$ cat src/rtl/countdown_pkg.sv
// Shared constants for the mm:ss BCD countdown: FSM encoding, digit limits,
// bus field offsets and the preset clamp helper.
package countdown_pkg;

    typedef logic [2:0] state_t;

    localparam state_t ST_IDLE    = 3'd0;
    localparam state_t ST_LOADED  = 3'd1;
    localparam state_t ST_RUN     = 3'd2;
    localparam state_t ST_PAUSE   = 3'd3;
    localparam state_t ST_EXPIRED = 3'd4;

    localparam logic [3:0] ONES_MAX = 4'd9;
    localparam logic [3:0] TENS_MAX = 4'd5;

    localparam int SEC_ONES_LSB = 0;
    localparam int SEC_TENS_LSB = 4;
    localparam int MIN_ONES_LSB = 8;
    localparam int MIN_TENS_LSB = 12;

    function automatic logic [3:0] clamp_digit(input logic [3:0] d, input logic [3:0] max);
        return (d > max) ? max : d;
    endfunction

endpackage

$ cat src/rtl/countdown_ctrl_digit.sv
// One BCD down-counter digit: synchronous load, decrement on enable,
// wrap to MAX with a borrow out that enables the next-higher digit.
module bcd_down_digit #(
    parameter logic [3:0] MAX = 4'd9
) (
    input  logic       clk_50MHz_i,
    input  logic       rst_async_la_i,
    input  logic       load_i,
    input  logic [3:0] load_val_i,
    input  logic       en_i,
    output logic [3:0] digit_o,
    output logic       borrow_o
);

    logic [3:0] digit_q, digit_d;

    always_comb begin
        digit_d = digit_q;
        if (load_i)
            digit_d = load_val_i;
        else if (en_i)
            digit_d = (digit_q == 4'd0) ? MAX : digit_q - 4'd1;
    end

    always_ff @(posedge clk_50MHz_i or negedge rst_async_la_i) begin
        if (!rst_async_la_i)
            digit_q <= 4'd0;
        else
            digit_q <= digit_d;
    end

    assign digit_o  = digit_q;
    assign borrow_o = en_i && (digit_q == 4'd0);

endmodule

$ cat src/rtl/countdown_ctrl.sv
// mm:ss countdown sequencer: 1 Hz prescaler, run/pause/expire FSM and
// preset clamping in front of a four-digit cascaded BCD down-counter.
module countdown_ctrl
    import countdown_pkg::*;
#(
    parameter int TICK_DIV = 50_000_000,
    parameter int PW       = 26
) (
    input  logic        clk_50MHz_i,
    input  logic        rst_async_la_i,
    input  logic        load_i,
    input  logic        start_i,
    input  logic        pause_i,
    input  logic [15:0] preset_i,
    output logic [15:0] count_o,
    output logic        running_o,
    output logic        tick_o,
    output logic        expired_o,
    output logic        done_o
);

    localparam logic [PW-1:0] RELOAD = PW'(TICK_DIV - 1);

    state_t        state_q, state_d;
    logic [PW-1:0] presc_q, presc_d;
    logic          expired_q;
    logic [15:0]   count;
    logic [15:0]   load_val;
    logic [4:0]    en;
    logic          tick, count_zero, last_sec;

    assign count_zero = (count == 16'h0000);
    assign last_sec   = (count == 16'h0001);
    // Gating on a non-zero count keeps the chain from ever underflowing.
    assign tick       = (state_q == ST_RUN) && (presc_q == '0) && !count_zero;
    assign en[0]      = tick && !load_i;

    assign load_val[SEC_ONES_LSB +: 4] = clamp_digit(preset_i[SEC_ONES_LSB +: 4], ONES_MAX);
    assign load_val[SEC_TENS_LSB +: 4] = clamp_digit(preset_i[SEC_TENS_LSB +: 4], TENS_MAX);
    assign load_val[MIN_ONES_LSB +: 4] = clamp_digit(preset_i[MIN_ONES_LSB +: 4], ONES_MAX);
    assign load_val[MIN_TENS_LSB +: 4] = clamp_digit(preset_i[MIN_TENS_LSB +: 4], TENS_MAX);

    for (genvar i = 0; i < 4; i++) begin : g_digit
        bcd_down_digit #(
            .MAX((i % 2 == 0) ? ONES_MAX : TENS_MAX)
        ) u_digit (
            .clk_50MHz_i   (clk_50MHz_i),
            .rst_async_la_i(rst_async_la_i),
            .load_i        (load_i),
            .load_val_i    (load_val[i*4 +: 4]),
            .en_i          (en[i]),
            .digit_o       (count[i*4 +: 4]),
            .borrow_o      (en[i+1])
        );
    end

    always_comb begin
        state_d = state_q;
        if (load_i)
            state_d = ST_LOADED;
        // A borrow out of the top digit would be an underflow; treat it as expiry.
        else if (state_q == ST_RUN && ((tick && last_sec) || en[4]))
            state_d = ST_EXPIRED;
        else if (pause_i && state_q == ST_RUN)
            state_d = ST_PAUSE;
        else if (start_i && (state_q == ST_LOADED || state_q == ST_PAUSE))
            state_d = count_zero ? ST_EXPIRED : ST_RUN;
    end

    // Prescaler holds outside RUN so a paused partial second survives resume.
    always_comb begin
        presc_d = presc_q;
        if (load_i)
            presc_d = RELOAD;
        else if (state_q == ST_RUN)
            presc_d = (presc_q == '0) ? RELOAD : presc_q - PW'(1);
    end

    always_ff @(posedge clk_50MHz_i or negedge rst_async_la_i) begin
        if (!rst_async_la_i) begin
            state_q   <= ST_IDLE;
            presc_q   <= RELOAD;
            expired_q <= 1'b0;
        end else begin
            state_q   <= state_d;
            presc_q   <= presc_d;
            expired_q <= (state_d == ST_EXPIRED) && (state_q != ST_EXPIRED);
        end
    end

    assign count_o   = count;
    assign running_o = (state_q == ST_RUN);
    assign tick_o    = tick;
    assign expired_o = expired_q;
    assign done_o    = (state_q == ST_EXPIRED);

endmodule

$ cat config.mk
export PLATFORM = asap7
export DESIGN_NAME = countdown_ctrl
export DESIGN_NICKNAME = d
export VERILOG_FILES = /design/src/rtl/countdown_pkg.sv /design/src/rtl/countdown_ctrl_digit.sv /design/src/rtl/countdown_ctrl.sv
export SDC_FILE = /design/constraint.sdc
export NUM_CORES = 1
export LEC_CHECK = 0
export ABC_AREA = 1
export ABC_CLOCK_PERIOD_IN_PS = 300
export BUFFER_PORTS_ARGS = -buffer_cell BUFx3_ASAP7_75t_R
export CAP_MARGIN = 25
export CORE_MARGIN = 1
export CORE_UTILIZATION = 57
export CORNER = BC
export DETAILED_ROUTE_END_ITERATION = 10
export GPL_ROUTABILITY_DRIVEN = 0
export GPL_TIMING_DRIVEN = 0
export HOLD_SLACK_MARGIN = 12.0
export PLACE_DENSITY_LB_ADDON = 0.3
export SETUP_SLACK_MARGIN = 30.0
export SLEW_MARGIN = 20
export SYNTH_ARGS = -nofsm -noshare
export SYNTH_HDL_FRONTEND = slang
export SYNTH_SLANG_ARGS = --single-unit
$ cat constraint.sdc
# times in ps, capacitances in fF
create_clock -name clk_50MHz_i -period 300 [get_ports clk_50MHz_i]
set_clock_uncertainty 5 [all_clocks]
set_input_delay 15 -clock clk_50MHz_i [delete_from_list [all_inputs] [get_ports clk_50MHz_i]]
set_output_delay 15 -clock clk_50MHz_i [all_outputs]
set_load 2 [all_outputs]
[Yosys cells after proc, flatten, opt, wreduce, memory -nomap -nowiden]
Cells that the tools add are included.
Operators by class
  multiplexer cells: 24
  eq/ne operators: 7
  $add $sub $neg: 5
  reduce and logical (&&, ||, !) cells: 27
  $lt $le $gt $ge: 4
Operators by type and width (number)
  $mux 26: 3
  $mux 4: 16
  $logic_not 26->1: 1
  $sub 26x1->26 const B: 1
  $eq 16x1->1 const B: 1
  $logic_not 16->1: 1
  $logic_not 4->1: 4
  $sub 4x1->4 const B: 4
  $mux 3: 5
  $logic_and 1x1->1: 12
  $reduce_bool 2->1: 5
  $gt 4x3->1 const B: 2
  $gt 4x4->1 const B: 2
  $eq 3x2->1 const B: 2
  $eq 3x3->1 const B: 2
  $eq 3x1->1 const B: 1
  $ne 3x3->1 const B: 1
  $logic_not 1->1: 2
  $logic_or 1x1->1: 2
Word-level totals
  input port bits: 21
  flip-flop bits (word level): 46
  output and inout bits: 20
  logic and storage cells: 74

[Logic depth before layout (Yosys ltp)]
Gate-level depths: netlist of the first run.
  depth in word-level cells: 14
  mapped depth: 12
  depth with buffers taken out: 11

[Modules after synthesis]
A second synthesis of the first run with hierarchy kept.
Unflattened totals
  cells, all modules: 373
  area, all modules: 47.633 sq um
By module, submodules not included
  countdown_ctrl: times used 1, area an instance 29.350 sq um, cells an instance 231, sequential area each 11.372 sq um
  bcd_down_digit at g_digit[0].u_digit ...: times used 2, area an instance 4.651 sq um, cells an instance 37, sequential area each 1.516 sq um
  bcd_down_digit at g_digit[1].u_digit ...: times used 2, area an instance 4.491 sq um, cells an instance 34, sequential area each 1.516 sq um

[Worst setup path after synthesis of the first run]
OpenSTA, ideal clock, no wires.
  kind: reg2reg
  from: reg presc_q[0]
  to: reg g_digit[3].u_digit.digit_q[2]
  data required time: 280.0 ps
  cell stages (with the launch flop): 13
  arrival time: 228.3 ps
  path buffers: 1
  path slack: 51.7 ps
  period minus slack after synthesis: 248.3 ps
  library setup time: 15.0 ps
  cells stage by stage: DFFASRHQNx1 > NAND2x2 > NOR2x2 > NAND2x2 > NOR2x2 > NAND2x2 > NOR2x1 > NAND2x1 > OAI21x1 > NAND2x2 > BUFx6f > OAI21x1 > NAND2x2
On the way
  word-level cells in the longest chain between the ends: 8
Ends and longest elaborated chain
  start, declared: line countdown_ctrl.sv:25  | logic [PW-1:0] presc_q, presc_d;
  start signal, assigned: line countdown_ctrl.sv:86  | presc_q <= presc_d;
  $logic_not 26->1: line countdown_ctrl.sv:35  | assign tick = (state_q == ST_RUN) && (presc_q == '0) && !count_zero;
  $logic_and 1x1->1 (2 in series): line countdown_ctrl.sv:35
  $logic_and 1x1->1: line countdown_ctrl.sv:36  | assign en[0] = tick && !load_i;
  $logic_and 1x1->1 (3 in series): line countdown_ctrl_digit.sv:33  | assign borrow_o = en_i && (digit_q == 4'd0);
  $reduce_bool 2->1 (no source line)
  end signal, assigned: line countdown_ctrl_digit.sv:29  | digit_q <= digit_d;
  end, declared: line countdown_ctrl_digit.sv:15  | logic [3:0] digit_q, digit_d;
No other way between the ends.
A chain may end at the register's enable or synchronous reset.

[Worst setup path after layout of the first run]
  from: reg presc_q[8]
  to: reg g_digit[3].u_digit.digit_q[2]
Same word-level chain as after synthesis.

==> results_dict.tcl, run 1 <==
set metrics [dict create \
    first_pass_iters 3 \
    outcome "finished, final reports clean" \
    fin_util 0.7471 \
    syn_inst 333 \
    wl_per_cell_um 1.596 \
    die_w_um 10.82 \
    drc_errors 0 \
    grt_max_degree 30 \
    place_inst 482 \
    finalWorstSetupSlack_ps 38.98 \
    ys_warn_count 1 \
    layout_min_cycle_time_ps 261.0 \
    routed_via_density 6.306 \
    powerDensity_nw_per_um2 11320 \
    post-place-ws_ps 33.15 \
    period_share 0.8701 \
    io_pins 41 \
    synth_cell_types 33 \
    stdcell_count 542 \
    die_h_um 10.82 \
    grt_pass1_vias 3264 \
    cts.path.max_buffers 2 \
    synth_top_area_cell "DFFASRHQNx1" \
    clk_pin_slew_ps 32 \
    nets 498 \
    die_area_um2 117.1 \
    routed_wl_um 865 \
    cts_resized 0 \
    insertion_delay_ps 42 \
    grt_pass1_wl_um 1450 \
    path_max_fanout 10 \
    max_cap_violations 0 \
    ir_drop_v 0.003532 \
    worst_pin_slew_ps 99.75 \
    wl_m2_um 291 \
    yosys-top-cells-count "INVx1 (52), DFFASRHQNx1 (46), NAND2x1 (43)" \
    rsz0062_at_grt "no" \
    finalMaxSlewViolations 0 \
    hpwlAfterDp_um 589.8 \
    p_leak_nw 28.81 \
    cp.required_ps 324 \
    setup_viol 0 \
    rows 32 \
    max_freq_mhz 3831 \
    setup_tns_ps 0 \
    area_delta_synth_final_pct 27.23 \
    cts_tree "done" \
    core_area_um2 75.58 \
    crit_type "reg2reg" \
    drive_gt1_frac 0.3138 \
    drt_iter0_drc 69 \
    syn_area_um2 44.38 \
    dr_wl_m3_um 460 \
    vias 3418 \
    cts-root-buf "BUFx2" \
    synth-seq-cells 46 \
    worst_hold_path_type "in2reg" \
    m4_length_um 88 \
    relSlewSlack 0.6883 \
    synth_area_per_cell_um2 0.1333 \
    numPortBuffers 40 \
    synth_area_leaders "DFFASRHQNx1 (39%), NAND2x1 (8.5%), OAI21x1 (6.6%)" \
    overflow 0 \
    cts_num_sinks 46 \
    synth_top_cell_area_share 0.3929 \
    worstSetupEndpointType "register" \
    yosys.cell_count.top_type "INVx1" \
    hold_viol 0 \
    diodes 0 \
    synth_top_flop_cell "DFFASRHQNx1" \
    floorplan.initialDensity 0.5872 \
    critPathLaunchType "register" \
    postLayoutCellArea_um2 56.47 \
    cts_buffers 5 \
    h-tree-depth 2 \
    track_usage 0.09717 \
    ys_seq_area_frac 0.3929 \
    postPlaceCellArea_um2 51.72 \
    arrival_ps 285 \
    ant_nets 0 \
    synth-async-reset-ratio 1.000 \
]
==> registers in the layout, indices dropped and copies added, names as in the netlist <==
register,flops
expired_o,1
presc_q,26
g_digit.u_digit.digit_o,16
state_q,3
==> final cells by class <==
| cell class | count | area (um^2) |
|---|---|---|
| clock inverter | 1 | 0.07290 |
| tie | 46 | 2.012 |
| tap | 64 | 1.866 |
| buffer | 8 | 0.6561 |
| clock buffer | 7 | 0.8311 |
| sequential | 46 | 17.44 |
| timing repair buffer | 92 | 7.348 |
| inverter | 59 | 2.683 |
| fill | 359 | 19.11 |
| multi-input combinational | 219 | 23.56 |
==> per-stage QoR <==
| stage | hold WS, ps | power (W) |
|---|---|---|
| 2_1_floorplan | -15.79 | 0.0004126 |
| 3_3_place_gp | 27.20 | 0.0004675 |
| 3_5_place_dp | 27.25 | 0.0004704 |
| 4_1_cts | 12.66 | 0.0006376 |
| 5_1_grt | 14.23 | 0.0006577 |
| 6_report | 14.37 | 0.0006391 |
==> timing repair <==
item,in CTS,in global routing
hold endpoints to repair,65,0
pin swaps,0,1
hold buffers,48,0
setup buffers,1,3
setup endpoints to repair,2,5
==> final timing paths <==
kind	cells past startpoint	startpoint	to	slack (ps)
max	12	presc_q[8]	g_digit[3].u_digit.digit_o[2]	39
min	4	preset_i[4]	g_digit[1].u_digit.digit_o[0]	14
max reg2reg	12	presc_q[8]	g_digit[3].u_digit.digit_o[2]	39
max in group asynchronous	7	rst_async_la_i	presc_q[4]	176
min reg2reg	1	g_digit[3].u_digit.digit_o[3]	g_digit[3].u_digit.digit_o[3]	32
min in group asynchronous	6	rst_async_la_i	presc_q[20]	23
==> cells in the final DEF (no fill, tap or decap), drive strengths merged, types with 2 or more instances in the layout <==
| cell | count |
|---|---|
| BUF | 107 |
| INV | 60 |
| NAND2 | 49 |
| DFFASRHQN | 46 |
| TIEHI | 46 |
| NOR2 | 36 |
| OAI21 | 25 |
| AO21 | 18 |
| AND3 | 15 |
| AOI21 | 11 |
| AND2 | 9 |
| OA21 | 7 |
| NOR3 | 7 |
| AOI22 | 6 |
| NAND3 | 5 |
| AO32 | 4 |
| AO221 | 4 |
| XNOR2 | 4 |
| AND4 | 3 |
| OAI22 | 3 |
| AO22 | 3 |
| XOR2 | 3 |
| OR3 | 2 |
==> routing by layer <==
layer  global-route usage  vias up  part of all wire
M1                      -     1325                 -
M2                 0.2068     1861              0.34
M3                 0.2080      203              0.53
M4                0.03030       29              0.10
M5                0.02593        0             0.028
M6                      0        0                 0
M7                      0        -                 0
==> worst max-delay path: stages (launching register included) <==
cell and delay (ps):
DFFASRHQNx1 56, NAND2x1 21, NOR2x1 13, NAND2x1 16
NOR2x2 16, NAND2x2 15, NOR2x1 10, NAND2x1 11
OAI21x1 19, NAND2x2 18, BUFx6f 20, OAI21x1 11
NAND2x2 11
==> logic make-up after synthesis <==
family	count (synthesis)	share of synthesized area
AOI/OAI and AO/OA	83	0.2148
buffers and inverters	67	0.07523
DFF	46	0.3929
xor gates and xnor gates	7	0.02530
other	1	0.0009855
and+or+nand+nor	129	0.2907
==> report_power, final <==
part | internal (W) | leakage [nW] | switching (W)
clock network | 0.0000700 | 0.723 | 0.0000766
registers | 0.000202 | 5.36 | 0.0000200
logic | 0.000122 | 22.7 | 0.000148
total | 0.000395 | 28.8 | 0.000244
Power figures use the tool's default switching activity.
==> inputs of run 2 (changes only) <==
- MAX_ROUTING_LAYER: default -> M5
==> results_dict.tcl, run 2 (same netlist as run 1, synthesis figures left out) <==
set metrics [dict create \
    worst_pin_slew_ps 100.8 \
    die_area_um2 117.1 \
    critPathLaunchType "register" \
    cp.required_ps 323 \
    routed_wl_um 867 \
    hp-start "preset_i[4]" \
    relSlewSlack 0.6851 \
    io_pins 41 \
    track_usage 0.1263 \
    crit_type "reg2reg" \
    layout_min_cycle_time_ps 263.1 \
    floorplan.initialDensity 0.5872 \
    cts_resized 0 \
    cts_buffers 5 \
    max_stage_delay_ps 56 \
    ant_nets 0 \
    drive_gt1_frac 0.3138 \
    cts_num_sinks 46 \
    clk_pin_slew_ps 33 \
    nets 498 \
    largest_reg_flops 26 \
    grt_pass1_wl_um 1449 \
    hold_viol 0 \
    cts.path.max_buffers 2 \
    period_share 0.8771 \
    cpMaxStageDelayCell "DFFASRHQNx1" \
    die_h_um 10.82 \
    overflow 0 \
    diodes 0 \
    worst_hold_path_type "in2reg" \
    cp-startpoint "presc_q[8]" \
    drc_errors 0 \
    ir_drop_v 0.003530 \
    timing.hold.ws_ps 14.41 \
    rows 32 \
    grt_max_degree 30 \
    core_area_um2 75.58 \
    critPathTopFamily "simple AND/OR/NAND/NOR gates" \
    setup_viol 0 \
    crit_chain "NAND2x1, NOR2x1, NAND2x1, NOR2x2, NAND2x2, NOR2x1, NAND2x1, OAI21x1, NAND2x2, BUFx6f, OAI21x1, NAND2x2" \
    setup_tns_ps 0 \
    rsz0062_at_grt "no" \
    hpwlAfterDp_um 589.8 \
    powerDensity_nw_per_um2 11330 \
    die_w_um 10.82 \
    routed_via_density 6.299 \
    arrival_ps 287 \
    rr_startpoint "presc_q[8]" \
    cts_tree "done" \
    p_leak_nw 28.81 \
    h-tree-depth 2 \
    insertion_delay_ps 42 \
    outcome "finished, final reports clean" \
    cts-root-buf "BUFx2" \
    max_cap_violations 0 \
    wl_per_cell_um 1.600 \
    grt_pass1_vias 3257 \
    max_freq_mhz 3800 \
    area_delta_synth_final_pct 27.23 \
    finalMaxSlewViolations 0 \
    drt_iter0_drc 68 \
    path_max_fanout 10 \
    cp.buffers_inverters 1 \
    numPortBuffers 40 \
    worstSetupEndpointType "register" \
    vias 3414 \
    first_pass_iters 3 \
    layout_common_cells "BUFx2 (60), INVx1 (52), DFFASRHQNx1 (46), TIEHIx1 (46), BUFx3 (44)" \
    regMostFlops "presc_q" \
    layout_commonest_cell "BUFx2" \
]
[run 2: cell counts in the layout (fill, tap and decap cells not counted)]
Identical to the previous run, type by type.
[run 2: power by group]
| part | switching, W | leakage (nW) | internal, W | total, W |
|---|---|---|---|---|
| registers | 0.0000201 | 5.36 | 0.000202 | 0.000223 |
| logic | 0.000148 | 22.7 | 0.000122 | 0.000270 |
| clock network | 0.0000766 | 0.723 | 0.0000700 | 0.000147 |
| total | 0.000245 | 28.8 | 0.000395 | 0.000640 |
[run 2: repair_timing]
item / CTS / global route
endpoints found under the hold margin: 65 / 0
setup buffers: 1 / 3
hold buffers: 48 / 0
setup endpoints to repair: 2 / 3
pin swaps: 0 / 1
[run 2: layout make-up]
type                            instances  area (um^2)
Buffer                                  8       0.6561
Clock buffer                            7       0.8311
Clock inverter                          1      0.07290
Fill cell                             359        19.11
Inverter                               59        2.683
Multi-Input combinational cell        219        23.56
Sequential cell                        46        17.44
Tap cell                               64        1.866
Tie cell                               46        2.012
Timing Repair Buffer                   92        7.348
[run 2: metrics by stage]
stage | utilization | area [um^2] | cells | worst slack (ps) | power, W
2_1_floorplan | - | 46.35 | 378 | 51.74 | 0.0004126
3_3_place_gp | 0.6842 | 51.72 | 482 | 35.65 | 0.0004675
3_5_place_dp | 0.6842 | 51.72 | 482 | 33.00 | 0.0004704
4_1_cts | 0.7436 | 56.21 | 539 | 35.80 | 0.0006376
5_1_grt | 0.7471 | 56.47 | 542 | 31.96 | 0.0006572
6_report | 0.7471 | 56.47 | 542 | 36.86 | 0.0006395
[run 2: worst paths after layout]
| kind | end | slack, ps | depth (start not counted) |
|---|---|---|---|
| worst max-delay path | g_digit[3].u_digit.digit_o[2] | 37 | 12 |
| worst min-delay path | g_digit[1].u_digit.digit_o[0] | 14 | 4 |
| worst max register to register | g_digit[3].u_digit.digit_o[2] | 37 | 12 |
| worst min register to register | g_digit[3].u_digit.digit_o[3] | 32 | 1 |
| max in group asynchronous | presc_q[4] | 177 | 7 |
| min in group asynchronous | presc_q[0] | 22 | 6 |
[run 2: tightest hold or removal path: stages]
cell	delay (ps)
BUFx3	10
OR4x1	25
OA21x2	12
AO21x1	14
[run 2: metal layers]
metal	GRT usage	wire [um]	vias to the layer above	part of all wire
M7	-	0	-	0
M6	-	0	0	0
M5	0.02444	21	0	0.024
M4	0.02531	80	28	0.092
M3	0.2093	465	189	0.54
M2	0.2101	299	1872	0.34
M1	-	-	1325	-
==> inputs of run 3 (changes only) <==
--- a/config.mk
+++ b/config.mk
@@ -6,5 +6,4 @@
 export NUM_CORES = 1
 export LEC_CHECK = 0
-export ABC_AREA = 1
 export ABC_CLOCK_PERIOD_IN_PS = 300
 export BUFFER_PORTS_ARGS = -buffer_cell BUFx3_ASAP7_75t_R
@@ -20,5 +19,5 @@
 export PLACE_DENSITY_LB_ADDON = 0.3
 export SETUP_SLACK_MARGIN = 30.0
-export SLEW_MARGIN = 20
+export SLEW_MARGIN = 0
 export SYNTH_ARGS = -nofsm -noshare
 export SYNTH_HDL_FRONTEND = slang
==> constraint.sdc (replaced) <==
# times in ps, capacitances in fF
create_clock -name clk_50MHz_i -period 300 [get_ports clk_50MHz_i]
set_clock_uncertainty 5 [all_clocks]
set_input_delay 45 -clock clk_50MHz_i [delete_from_list [all_inputs] [get_ports clk_50MHz_i]]
set_output_delay 45 -clock clk_50MHz_i [all_outputs]
set_load 2 [all_outputs]
==> results_dict.tcl, run 3 <==
set metrics [dict create \
    track_usage 0.1289 \
    synth_comb_area_leader "simple AND/OR/NAND/NOR gates" \
    synth_top_area_cell "DFFASRHQNx1" \
    powerDensity_nw_per_um2 8239 \
    max_freq_mhz 3701 \
    relSlewSlack 0.5947 \
    yosys-top-cells-count "DFFASRHQNx1 (46), NAND2x1 (32), INVx1 (31)" \
    grt_pass1_wl_um 1464 \
    diodes 0 \
    hold_end "g_digit[1].u_digit.digit_o[0]" \
    max_cap_violations 0 \
    worst_hold_path_type "in2reg" \
    yosys.area_share.simple 0.2892 \
    arrival_ps 220 \
    cts_num_sinks 46 \
    grt_max_degree 47 \
    synth_top_cell_area_share 0.3989 \
    cpMaxStageDelayCell "DFFASRHQNx1" \
    worstSetupEndpointType "output pin" \
    power.switching_w 0.0001542 \
    p_leak_nw 28.36 \
    fill_cells 442 \
    syn_inst 312 \
    hpwlAfterDp_um 646.4 \
    clk_pin_slew_ps 30 \
    area_delta_synth_final_pct 21.41 \
    cts.path.max_buffers 2 \
    synth-seq-cells 46 \
    rsz0062_at_grt "yes" \
    synthAdderAreaFrac 0 \
    ys_seq_area_frac 0.3989 \
    layout_common_cells "BUFx3 (52), DFFASRHQNx1 (46), TIEHIx1 (46)" \
    regMostFlops "presc_q" \
    ant_nets 0 \
    p_int_w 0.0002830 \
    ff2ff_path_depth 8 \
    nets 439 \
    setup_tns_ps 0 \
    drt_iter0_drc 68 \
    synth_area_leaders "DFFASRHQNx1 (40%), NAND2x1 (6.4%), XOR2x2 (4.4%)" \
    ir_drop_v 0.003099 \
    numPortBuffers 39 \
    io_pins 41 \
    period_share 0.9007 \
    stdcell_count 482 \
    ys_warn_count 1 \
    max_stage_delay_ps 44 \
    r2r-end "g_digit[0].u_digit.digit_o[3]" \
    setup_viol 0 \
    h-tree-depth 2 \
    synth-async-reset-ratio 1.000 \
    floorplan.initialDensity 0.5819 \
    crit_chain "BUFx3, AND4x2, AND4x2, OR5x1, BUFx6f, INVx1, BUFx3" \
    timing.hold.ws_ps 16.49 \
    layout_min_cycle_time_ps 270.2 \
    outcome "finished, final reports clean" \
    synth-compound-area-share 0.1888 \
    yosys.cell_count.top_type "DFFASRHQNx1" \
    pwr-share-seq 0.460 \
    hp-start "preset_i[4]" \
    first_pass_iters 4 \
    largest_reg_flops 26 \
    hold_viol 0 \
    syn_area_um2 43.71 \
    synth_top_flop_cell "DFFASRHQNx1" \
    cts-root-buf "BUFx2" \
    rr_startpoint "presc_q[4]" \
    crit_type "reg2out" \
    place_inst 460 \
    die_h_um 10.76 \
    synth_area_per_cell_um2 0.1401 \
    drive_gt1_frac 0.3397 \
    hold_path_depth 4 \
    path_max_fanout 6 \
    drc_errors 0 \
    r2r_slack_ps 56 \
    cts_buffers 5 \
    die_area_um2 115.7 \
    wl_per_cell_um 1.853 \
    die_w_um 10.76 \
    cp.required_ps 250 \
    synth_cell_types 33 \
    core_area_um2 75.12 \
    power.total_w 0.0004372 \
    synth_xor_area_frac 0.06237 \
    finalMaxSlewViolations 0 \
    overflow 0 \
    grt_pass1_vias 3187 \
    vias 3392 \
    worst_pin_slew_ps 129.7 \
    routed_wl_um 893 \
    p_comb_frac 0.283 \
    clockPowerShare 0.257 \
    layout_commonest_cell "BUFx3" \
    insertion_delay_ps 42 \
    routed_via_density 7.037 \
    critPathLaunchType "register" \
    cts_tree "done" \
    rows 32 \
    switching_share 0.3526 \
]
[run 3: cell count changes after synthesis, sizes merged, moves of 6 or more]
cell   change
INV       -28
NOR2      -25
NAND2     -16
OAI21     -15
OR3       +15
AND4      +12
XOR2       +9
AND5       +8
AO21       -8
BUF        +8
NOR3       -7
AOI22      -6
OA21       +6
[run 3: cells by family after synthesis]
logic type	after synthesis
AOI/OAI and AO/OA	67
other	1
DFF	46
xor gates and xnor gates	17
buffers and inverters	47
and+or+nand+nor	134
[run 3: timing repair]
action / 4_1_cts / 5_1_grt
pin swaps: 3 / 1
resized for setup: 5 / 3
endpoints found under the hold margin: 2 / 2
gates cloned: 0 / 0
setup endpoints to repair: 2 / 2
hold buffers: 2 / 2
setup buffers: 10 / 1
[run 3: cell type report]
cell class | instances | area [um^2] | share of cell area
timing repair buffer | 54 | 4.666 | 0.08791
tap | 64 | 1.866 | 0.03516
multi-input combinational | 218 | 23.72 | 0.4470
inverter | 31 | 1.371 | 0.02582
tie | 46 | 2.012 | 0.03791
clock buffer | 6 | 0.5395 | 0.01016
buffer | 16 | 1.385 | 0.02610
sequential | 46 | 17.44 | 0.3286
clock inverter | 1 | 0.07290 | 0.001374
[run 3: metal layers]
layer | vias up | global-route usage | wire [um]
M1 | 1271 | - | -
M2 | 1837 | 0.2247 | 309
M3 | 249 | 0.2088 | 454
M4 | 35 | 0.02009 | 97
M5 | 0 | 0.02758 | 31
M6 | 0 | - | 0
M7 | - | - | 0
[run 3: power by group through the flow]
| stage | combinational, W | clock, W | sequential (W) |
|---|---|---|---|
| 5_1_grt | 0.000129 | 0.000119 | 0.000202 |
| 2_1_floorplan | 0.0000825 | 0 | 0.000205 |
| 6_report | 0.000124 | 0.000112 | 0.000201 |
| 3_3_place_gp | 0.000118 | 0 | 0.000207 |
| 4_1_cts | 0.000122 | 0.000113 | 0.000201 |
| 3_5_place_dp | 0.000119 | 0 | 0.000207 |
[run 3: worst max path at each step]
| stage | start | endpoint | slack, ps | cells past startpoint |
|---|---|---|---|---|
| 2_1_floorplan | state_q[2] | presc_q[18] | 72 | 7 |
| 3_3_place_gp | state_q[2] | presc_q[18] | 56 | 7 |
| 3_5_place_dp | state_q[2] | presc_q[18] | 51 | 7 |
| 4_1_cts | presc_q[10] | tick_o | 29 | 7 |
| 5_1_grt | presc_q[10] | tick_o | 23 | 7 |
| 6_report | g_digit[1].u_digit.digit_o[0] | tick_o | 30 | 7 |
[run 3: metrics by stage]
step	cell area (um^2)	util	worst slack, ps
after CTS	52.71	0.7017	29.19
final	53.07	0.7065	29.80
after detailed placement	50.96	0.6784	51.06
after global routing	53.07	0.7065	22.65
after floorplan	45.68	-	72.28
after global placement	50.96	0.6784	55.62
[run 3: worst max-delay path, delay by kind of cell, from the launching register on]
family | cells | cell delay (ps)
simple gates | 3 | 80
buf+inv | 4 | 53
flops | 1 | 44
